[config.mk]
export PLATFORM = ihp-sg13g2
export DESIGN_NAME = mc_main_ctrl
export DESIGN_NICKNAME = d
export VERILOG_FILES = /design/src/rtl/mips_ctrl_pkg.sv /design/src/rtl/mc_out_decode.sv /design/src/rtl/mc_main_ctrl.sv
export SDC_FILE = /design/constraint.sdc
export NUM_CORES = 1
export LEC_CHECK = 0
export ABC_CLOCK_PERIOD_IN_PS = 1300
export BUFFER_PORTS_ARGS = -buffer_cell sg13g2_buf_2
export CAP_MARGIN = 20
export CELL_PAD_IN_SITES_DETAIL_PLACEMENT = 0
export CELL_PAD_IN_SITES_GLOBAL_PLACEMENT = 1
export CORE_UTILIZATION = 30
export DETAILED_ROUTE_END_ITERATION = 16
export PLACE_DENSITY_LB_ADDON = 0.15
export SYNTH_ARGS = -nofsm -noshare
export SYNTH_HDL_FRONTEND = slang
export SYNTH_SLANG_ARGS = --single-unit
export TNS_END_PERCENT = 30
[constraint.sdc]
create_clock -name clk_i -period 1.3 [get_ports clk_i]
set_clock_uncertainty 0.1 [all_clocks]
set_input_delay 0.13 -clock clk_i [delete_from_list [all_inputs] [get_ports clk_i]]
set_output_delay 0.13 -clock clk_i [all_outputs]
set_load 0.005 [all_outputs]
[src/rtl/mips_ctrl_pkg.sv]
// Shared encodings for the multicycle MIPS control path.
// States, opcodes, ALU/mux select codes and the strobe bundle.
package mips_ctrl_pkg;

  typedef enum logic [3:0] {
    S_IDLE   = 4'd0,
    S_FETCH  = 4'd1,
    S_DECODE = 4'd2,
    S_MEMADR = 4'd3,
    S_MEMRD  = 4'd4,
    S_MEMWB  = 4'd5,
    S_MEMWR  = 4'd6,
    S_EXEC   = 4'd7,
    S_RWB    = 4'd8,
    S_BRANCH = 4'd9,
    S_JUMP   = 4'd10,
    S_ADDIEX = 4'd11,
    S_ADDIWB = 4'd12
  } state_t;

  localparam logic [5:0] OP_RTYPE = 6'b000000;
  localparam logic [5:0] OP_LW    = 6'b100011;
  localparam logic [5:0] OP_SW    = 6'b101011;
  localparam logic [5:0] OP_BEQ   = 6'b000100;
  localparam logic [5:0] OP_ADDI  = 6'b001000;
  localparam logic [5:0] OP_J     = 6'b000010;

  localparam logic [1:0] ALU_ADD   = 2'b00;
  localparam logic [1:0] ALU_SUB   = 2'b01;
  localparam logic [1:0] ALU_FUNCT = 2'b10;

  localparam logic [1:0] SRCB_B     = 2'b00;
  localparam logic [1:0] SRCB_4     = 2'b01;
  localparam logic [1:0] SRCB_IMM   = 2'b10;
  localparam logic [1:0] SRCB_IMMSH = 2'b11;

  localparam logic [1:0] PCS_ALU    = 2'b00;
  localparam logic [1:0] PCS_ALUOUT = 2'b01;
  localparam logic [1:0] PCS_JUMP   = 2'b10;

  typedef struct packed {
    logic       iord;
    logic       mem_read;
    logic       mem_write;
    logic       ir_write;
    logic       reg_dst;
    logic       mem_to_reg;
    logic       reg_write;
    logic       alu_src_a;
    logic [1:0] alu_src_b;
    logic [1:0] alu_op;
    logic [1:0] pc_source;
    logic       pc_write;
    logic       done;
  } ctrl_t;

  function automatic logic op_legal(input logic [5:0] op);
    return (op == OP_RTYPE) || (op == OP_LW) ||
           (op == OP_SW)    || (op == OP_BEQ) ||
           (op == OP_ADDI)  || (op == OP_J);
  endfunction

endpackage

[src/rtl/mc_out_decode.sv]
// Combinational state -> strobe mapping for the main controller.
// Ports: state, ready (memory handshake), zero (ALU flag) -> ctrl bundle.
import mips_ctrl_pkg::*;

module mc_out_decode (
  input  state_t state,
  input  logic   ready,
  input  logic   zero,
  output ctrl_t  ctrl
);

  always_comb begin
    ctrl = '0;
    unique case (state)
      S_FETCH: begin
        ctrl.mem_read  = 1'b1;
        ctrl.alu_src_b = SRCB_4;
        ctrl.alu_op    = ALU_ADD;
        ctrl.pc_source = PCS_ALU;
        // IR and PC only update once the fetch really completes
        ctrl.ir_write  = ready;
        ctrl.pc_write  = ready;
      end
      S_DECODE: begin
        ctrl.alu_src_b = SRCB_IMMSH;
        ctrl.alu_op    = ALU_ADD;
      end
      S_MEMADR: begin
        ctrl.alu_src_a = 1'b1;
        ctrl.alu_src_b = SRCB_IMM;
        ctrl.alu_op    = ALU_ADD;
      end
      S_MEMRD: begin
        ctrl.mem_read = 1'b1;
        ctrl.iord     = 1'b1;
      end
      S_MEMWB: begin
        ctrl.reg_write  = 1'b1;
        ctrl.mem_to_reg = 1'b1;
        ctrl.done       = 1'b1;
      end
      S_MEMWR: begin
        ctrl.mem_write = 1'b1;
        ctrl.iord      = 1'b1;
        ctrl.done      = ready;
      end
      S_EXEC: begin
        ctrl.alu_src_a = 1'b1;
        ctrl.alu_src_b = SRCB_B;
        ctrl.alu_op    = ALU_FUNCT;
      end
      S_RWB: begin
        ctrl.reg_write = 1'b1;
        ctrl.reg_dst   = 1'b1;
        ctrl.done      = 1'b1;
      end
      S_BRANCH: begin
        ctrl.alu_src_a = 1'b1;
        ctrl.alu_src_b = SRCB_B;
        ctrl.alu_op    = ALU_SUB;
        ctrl.pc_source = PCS_ALUOUT;
        ctrl.pc_write  = zero;
        ctrl.done      = 1'b1;
      end
      S_JUMP: begin
        ctrl.pc_source = PCS_JUMP;
        ctrl.pc_write  = 1'b1;
        ctrl.done      = 1'b1;
      end
      S_ADDIEX: begin
        ctrl.alu_src_a = 1'b1;
        ctrl.alu_src_b = SRCB_IMM;
        ctrl.alu_op    = ALU_ADD;
      end
      S_ADDIWB: begin
        ctrl.reg_write = 1'b1;
        ctrl.done      = 1'b1;
      end
      default: ctrl = '0;
    endcase
  end

endmodule

[src/rtl/mc_main_ctrl.sv]
// Multicycle MIPS main control FSM: state register, opcode latch, next state.
// Ports: clk_i, rst_i (async low), Opcode_i, Zero_i, mem_ready_i -> strobes.
import mips_ctrl_pkg::*;

module mc_main_ctrl (
  input  logic       clk_i,
  input  logic       rst_i,
  input  logic [5:0] Opcode_i,
  input  logic       Zero_i,
  input  logic       mem_ready_i,
  output logic       IorD_o,
  output logic       MemRead_o,
  output logic       MemWrite_o,
  output logic       IRWrite_o,
  output logic       RegDst_o,
  output logic       MemtoReg_o,
  output logic       RegWrite_o,
  output logic       ALUSrcA_o,
  output logic [1:0] ALUSrcB_o,
  output logic [1:0] ALU_OP_o,
  output logic [1:0] PCSource_o,
  output logic       PCWrite_o,
  output logic       illegal_o,
  output logic       instr_done_o,
  output logic [3:0] state_o
);

  state_t     state_q;
  state_t     state_d;
  logic [5:0] op_q;
  logic       illegal;
  ctrl_t      ctrl;

  always_ff @(posedge clk_i or negedge rst_i) begin
    if (!rst_i) begin
      state_q <= S_IDLE;
      op_q    <= '0;
    end else begin
      state_q <= state_d;
      if (state_q == S_DECODE)
        op_q <= Opcode_i;
    end
  end

  assign illegal = (state_q == S_DECODE) && !op_legal(Opcode_i);

  always_comb begin
    state_d = state_q;
    unique case (state_q)
      S_IDLE:   state_d = S_FETCH;
      S_FETCH:  if (mem_ready_i) state_d = S_DECODE;
      S_DECODE: begin
        unique case (Opcode_i)
          OP_RTYPE:     state_d = S_EXEC;
          OP_LW, OP_SW: state_d = S_MEMADR;
          OP_BEQ:       state_d = S_BRANCH;
          OP_ADDI:      state_d = S_ADDIEX;
          OP_J:         state_d = S_JUMP;
          default:      state_d = S_FETCH;
        endcase
      end
      // later states use the latched opcode, not the live input
      S_MEMADR: state_d = (op_q == OP_SW) ? S_MEMWR : S_MEMRD;
      S_MEMRD:  if (mem_ready_i) state_d = S_MEMWB;
      S_MEMWR:  if (mem_ready_i) state_d = S_FETCH;
      S_EXEC:   state_d = S_RWB;
      S_ADDIEX: state_d = S_ADDIWB;
      S_MEMWB, S_RWB, S_BRANCH,
      S_JUMP, S_ADDIWB: state_d = S_FETCH;
      default:  state_d = S_IDLE;
    endcase
  end

  mc_out_decode u_dec (
    .state (state_q),
    .ready (mem_ready_i),
    .zero  (Zero_i),
    .ctrl  (ctrl)
  );

  assign IorD_o       = ctrl.iord;
  assign MemRead_o    = ctrl.mem_read;
  assign MemWrite_o   = ctrl.mem_write;
  assign IRWrite_o    = ctrl.ir_write;
  assign RegDst_o     = ctrl.reg_dst;
  assign MemtoReg_o   = ctrl.mem_to_reg;
  assign RegWrite_o   = ctrl.reg_write;
  assign ALUSrcA_o    = ctrl.alu_src_a;
  assign ALUSrcB_o    = ctrl.alu_src_b;
  assign ALU_OP_o     = ctrl.alu_op;
  assign PCSource_o   = ctrl.pc_source;
  assign PCWrite_o    = ctrl.pc_write;
  assign illegal_o    = illegal;
  assign instr_done_o = ctrl.done | illegal;
  assign state_o      = state_q;

endmodule
==> reports/metrics.cfg, run 1 <==
[place]
place_hpwl_um=2800
port_buffers=30
place_ws_ps=214
place_area_mm2=0.00170
gp_congestion=0.484

[sta]
rsz0062_at_grt=true
hold_viol=0
fin_setup_tns_ps=0
post-route-min-period_ps=1180
setup_viol=0
setup_slack_ps=116
fmax_ghz=0.845
drv_fanout=0
post-route-period-util_pct=91.1
slew_headroom_pct=93.0
slew_viol_final=0
tightest_slew_ps=175

[cts]
clkTransAtPathRegs_ps=60
cts.path.max_buffers=2
clock_sinks=10
worstSkewPairLatency_ps=160
cts_buffers=3
h-tree-depth=1
clock_tree.root_cell=buf_2
cts_tree=built

[power_and_ir_drop]
p_clk_share_pct=6.6
p_switching_uw=553
p_per_area_mw_per_mm2=939
p_sw_share_pct=33.2
power_uw=1670
p_int_uw=1110
seq_power_share_pct=42.6
combPwrFrac_pct=50.8
ir_worst_vdd_uv=5060
power.leakage_uw=0.166

[floorplanning]
die_area_mm2=0.0107
core_area_mm2=0.00438
start_util_pct=32.1
tap_cells=0
num_rows=17
fp.dieH_um=103
io_pins=31
fp.dieW_um=103

[route]
wl_metal3_um=1470
drt_wl_total_um=3490
antenna_left=0
vias=814
dr.pass1.iters=4
drt_iter0_drc=42
wl_metal4_um=38
drc=0
routedWlPerCell_um=24.6
via_per_inst=5.73
drt-metal2-wl_um=1980
topRoutingLayerUsed=Metal4

[hold_path]
min_from=Opcode_i[4]
min-delay-path-class=in -> reg

[grt]
grt_util_all_layers_pct=4.72
grt_pass1_wl_um=5590
grt_pass1_vias=868
overflow=0
antenna_found_initial=0
grt_max_degree=9

[setup_path]
worstPathMaxFanout=8
reg2reg_from=state_o[2]$_DFFE_PN0P_
cp-start-kind=flop
cp.required_ps=1070
critPathCaptureType=output pin
critPathLaunch=state_o[0]$_DFFE_PN0P_
critical_path_class=reg -> out
critPathArrivalTime_ps=950

[synth]
syn_area_per_cell_um2=13.5
synth_common_cells=15 x nor2_1, 11 x nand2_1, 10 x dfrbpq_1
synth_area_leaders=dfrbpq_1 35%, nor2_1 7.7%, mux2_1 7.7%
synth_most_common_cell=nor2_1
synth.distinct_cells=27
synth.largest_area_cell=dfrbpq_1
ys_ff_latch=10
ys_warn_count=1
syn_area_mm2=0.00141
synth-seq-area-share_pct=34.8
synth.top_cell.area_share_pct=34.8
synthFlopType=dfrbpq_1
syn_nets=114
synthCells=104

[final_layout]
syn2layout_area_growth_pct=26.1
multiInputGateArea_um2=826
final_area_mm2=0.00177
final_util_pct=40.5
insertedDiodeCount=0
drive_gt1_share_pct=32.4
nFillCells=308
regArea_um2=495
fin_nets=154

[flow_run]
max-cap-violations=0

[status]
status=completed

==> cell type report <==
cell class                 instances  area share, %
timing repair buffer              41           22.1
clock buffer                       3           1.54
sequential                        10           27.9
multi-input combinational         82           46.6
inverter                           6           1.84
==> placed cells by master, fill, tap and decap left out, types with 4 or more instances in the layout <==
cell      count
a21oi_1       5
buf_1         6
buf_2        34
dfrbpq_1      7
inv_1         6
mux2_1        6
nand2_1      11
nor2_1       14
nor2b_1       4
nor3_1        5
o21ai_1       8
or2_1         4
==> flip-flops by register name (all words and copies together), names as in the netlist <==
| register | cells |
|---|---|
| state_o | 4 |
| op_q | 6 |
==> logic make-up (layout without fill, tap and decap cells) <==
kind of cell,after synthesis,after routing,share of synthesized area [%]
simple gates,55,55,34.8
compound gates,19,19,13.8
buf+inv,12,50,6.71
flops,10,10,34.8
mux,6,6,7.74
xor+xnor,2,2,2.06
==> worst max-delay path, stage by stage, from the launching register on <==
cell      delay [ps]
dfrbpq_2         250
buf_8            100
buf_1            100
nand2b_1         120
nor2_1           110
buf_2            110
==> repair_timing <==
item | in CTS | in global routing
resized for setup | 0 | 6
endpoints found under the hold margin | 0 | 0
setup endpoints to repair | 0 | 7
setup buffers | 0 | 3
hold buffers | 0 | 0
==> per-stage QoR <==
| stage | hold slack, ps | cells |
|---|---|---|
| after floorplan | 127 | 104 |
| after global placement | 176 | 136 |
| after detailed placement | 184 | 136 |
| after CTS | 78.1 | 139 |
| after global routing | 65.7 | 142 |
| final | 83.0 | 142 |
==> layer usage <==
metal | up-vias | track usage, %
Metal5 | - | 0
Metal1 | 444 | -
Metal3 | 8 | 7.17
Metal4 | 0 | 0
Metal2 | 362 | 12.4
==> power groups by stage <==
stage | combinational, uW | sequential, uW | clock, uW
after detailed placement | 828 | 710 | 0
after global routing | 952 | 726 | 132
after CTS | 835 | 701 | 113
after global placement | 836 | 705 | 0
final | 846 | 709 | 110
after floorplan | 533 | 667 | 0
==> final timing paths <==
kind	to	slack, ps	cells after the start
worst max-delay path	PCSource_o[0]	120	5
worst min-delay path	op_q[4]$_DFFE_PN0P_	80	2
worst max register to register	state_o[2]$_DFFE_PN0P_	270	7
worst min register to register	op_q[2]$_DFFE_PN0P_	200	2
max in group asynchronous	op_q[2]$_DFFE_PN0P_	770	2
min in group asynchronous	state_o[2]$_DFFE_PN0P_	90	1
Power figures use the tool's default switching activity.
==> run 2, diff against run 1 <==
Settings changed: CELL_PAD_IN_SITES_GLOBAL_PLACEMENT 1 to 2, MAX_ROUTING_LAYER set to Metal4, SETUP_SLACK_MARGIN set to 0.5.
==> run 2 against run 1 <==
  * Flip-flop and latch count stayed put
  * Total power increased by 10%
  * Sequential share of layout area shrank 2.8 points
  * Global-route usage is 2.1 points higher
  * Highest routed layer is now Metal3
  * Via count is 4.4% higher
  * Fmax shrank 1.1%
  * Register-to-register slack got worse by 100 ps
  * Core utilization rose by 4.6 points
  * Combinational power increased by 21%
  * First-iteration DRC count shrank 7.1%
  * Clock-buffer cell count rose by 1
==> reports/metrics.cfg, run 2 (same netlist as run 1, synthesis figures left out) <==
[final_layout]
insertedDiodeCount=0  ; unchanged
final_cell_mix=37 x buf_2, 22 x buf_1, 13 x nor2_1, 11 x nand2_1, 8 x o21ai_1  ; was 34 x buf_2, 14 x nor2_1, 11 x nand2_1, 8 x o21ai_1, 7 x dfrbpq_1
syn2layout_area_growth_pct=40.5  ; was 26.1%
nFillCells=309  ; was 308
layout.cells.non_filler=162  ; was 142
final_common_cell=buf_2  ; unchanged
drive_gt1_share_pct=33.3  ; was 32.4%
fin_nets=173  ; was 154
largest_register_ffs=6  ; unchanged
largest-register=op_q  ; unchanged

[sta]
drv_fanout=0  ; unchanged
fin_setup_tns_ps=0  ; unchanged
post-route-min-period_ps=1200  ; was 1180 ps
slew_headroom_pct=92.3  ; was 93.0%
setup_viol=0  ; unchanged
post-route-period-util_pct=92.0  ; was 91.1%
fmax_ghz=0.836  ; was 0.845 GHz
slew_viol_final=0  ; unchanged
tightest_slew_ps=193  ; was 175 ps
hold_viol=0  ; unchanged
rsz0062_at_grt=true  ; unchanged

[setup_path]
critical_path_class=reg -> out  ; unchanged
critPathArrivalTime_ps=970  ; was 950 ps
worstPathMaxFanout=3  ; was 8
cp-start-kind=flop  ; unchanged
path_delay_family=buffers and inverters  ; unchanged
crit_buf_inv=3  ; unchanged
slowest_stage=dfrbpq_2  ; unchanged
rrSetupSlack_ps=170  ; was 270 ps
critPathLaunch=state_o[1]$_DFFE_PN0P_  ; was state_o[0]$_DFFE_PN0P_
crit_chain=buf_2 -> buf_1 -> a21oi_1 -> o21ai_1 -> o21ai_1 -> or2_1 -> buf_2  ; was buf_8 -> buf_1 -> nand2b_1 -> nor2_1 -> buf_2
reg2reg_from=state_o[1]$_DFFE_PN0P_  ; was state_o[2]$_DFFE_PN0P_
slowest_delay_ps=200  ; was 250 ps
critPathCaptureType=output pin  ; unchanged
cp.required_ps=1070  ; about the same

[cts]
clock_sinks=10  ; unchanged
clkTransAtPathRegs_ps=50  ; was 60 ps
clock_tree.root_cell=buf_2  ; unchanged
worstSkewPairLatency_ps=160  ; about the same
h-tree-depth=1  ; unchanged
cts_tree=built  ; unchanged
cts_hold_buf=0  ; unchanged
cts.path.max_buffers=2  ; unchanged
cts_buffers=3  ; unchanged

[power_and_ir_drop]
ir_worst_vdd_uv=13300  ; was 5060 uV
power.leakage_uw=0.156  ; was 0.166 uW
p_per_area_mw_per_mm2=927  ; was 939 mW/mm^2

[route]
drt_iter0_drc=39  ; was 42
vias=850  ; was 814
drt_wl_total_um=3670  ; was 3490 um
drc=0  ; unchanged
routedWlPerCell_um=22.6  ; was 24.6 um
via_per_inst=5.25  ; was 5.73
dr.pass1.iters=4  ; unchanged
antenna_left=0  ; unchanged

[grt]
grt_pass1_wl_um=5780  ; was 5590 um
antenna_found_initial=0  ; unchanged
grt_util_all_layers_pct=6.82  ; was 4.72%
grt_pass1_vias=922  ; was 868
overflow=0  ; unchanged
grt_max_degree=9  ; unchanged

[place]
port_buffers=30  ; unchanged
placedCellCount=139  ; was 136
place_hpwl_um=2910  ; was 2800 um
gp_congestion=0.635  ; was 0.484

[floorplanning]
fp.dieW_um=103  ; unchanged
fp.dieH_um=103  ; unchanged
io_pins=31  ; unchanged
start_util_pct=32.1  ; unchanged
core_area_mm2=0.00438  ; unchanged
die_area_mm2=0.0107  ; unchanged
tap_cells=0  ; unchanged
num_rows=17  ; unchanged

[status]
status=completed  ; unchanged

[hold_path]
min-delay-path-class=in -> async  ; was in -> reg

[flow_run]
max-cap-violations=0  ; unchanged

-- run 2: final cells by class --
class | count | area, um^2 | area share [%]
Timing Repair Buffer | 60 | 570 | 28.8
Multi-Input combinational cell | 82 | 842 | 42.6
Sequential cell | 10 | 497 | 25.2
Inverter | 6 | 32.7 | 1.65
Clock buffer | 4 | 34.5 | 1.74
-- run 2: timing repair --
item,CTS,global route
pin swaps,2,3
setup buffers,16,3
hold endpoints to repair,0,0
setup endpoints to repair,28,31
gates resized for setup,9,8
-- run 2: where the power goes --
group / switching [uW] / internal [uW]
sequential: 72.8 / 623
combinational: 467 / 555
clock: 60.8 / 54.4
total: 601 / 1230
-- run 2: worst paths after layout --
check,cells past startpoint,to
max,7,instr_done_o
min in group clk_i,2,op_q[4]$_DFFE_PN0P_
min,1,op_q[0]$_DFFE_PN0P_
max reg2reg,8,state_o[1]$_DFFE_PN0P_
min reg2reg,2,op_q[2]$_DFFE_PN0P_
max in group asynchronous,2,state_o[1]$_DFFE_PN0P_
-- run 2: metrics by stage --
| stage | util [%] | power (uW) | hold slack, ps | cell area, um^2 | setup WS, ps |
|---|---|---|---|---|---|
| after floorplan | - | 1240 | 127 | 1440 | 353 |
| after global placement | 38.9 | 1540 | 182 | 1710 | 235 |
| after detailed placement | 38.9 | 1530 | 183 | 1710 | 211 |
| after CTS | 43.2 | 1760 | 52.4 | 1890 | 165 |
| after global routing | 45.1 | 1980 | 44.6 | 1980 | 47.7 |
| final | 45.1 | 1830 | 54.9 | 1980 | 103 |
-- run 2: layer usage --
metal | vias up | routed length (um) | track usage, %
Metal1 | 478 | - | -
Metal5 | - | 0 | -
Metal4 | 0 | 0 | 0
Metal2 | 372 | 2030 | 12.6
Metal3 | 0 | 1640 | 7.61
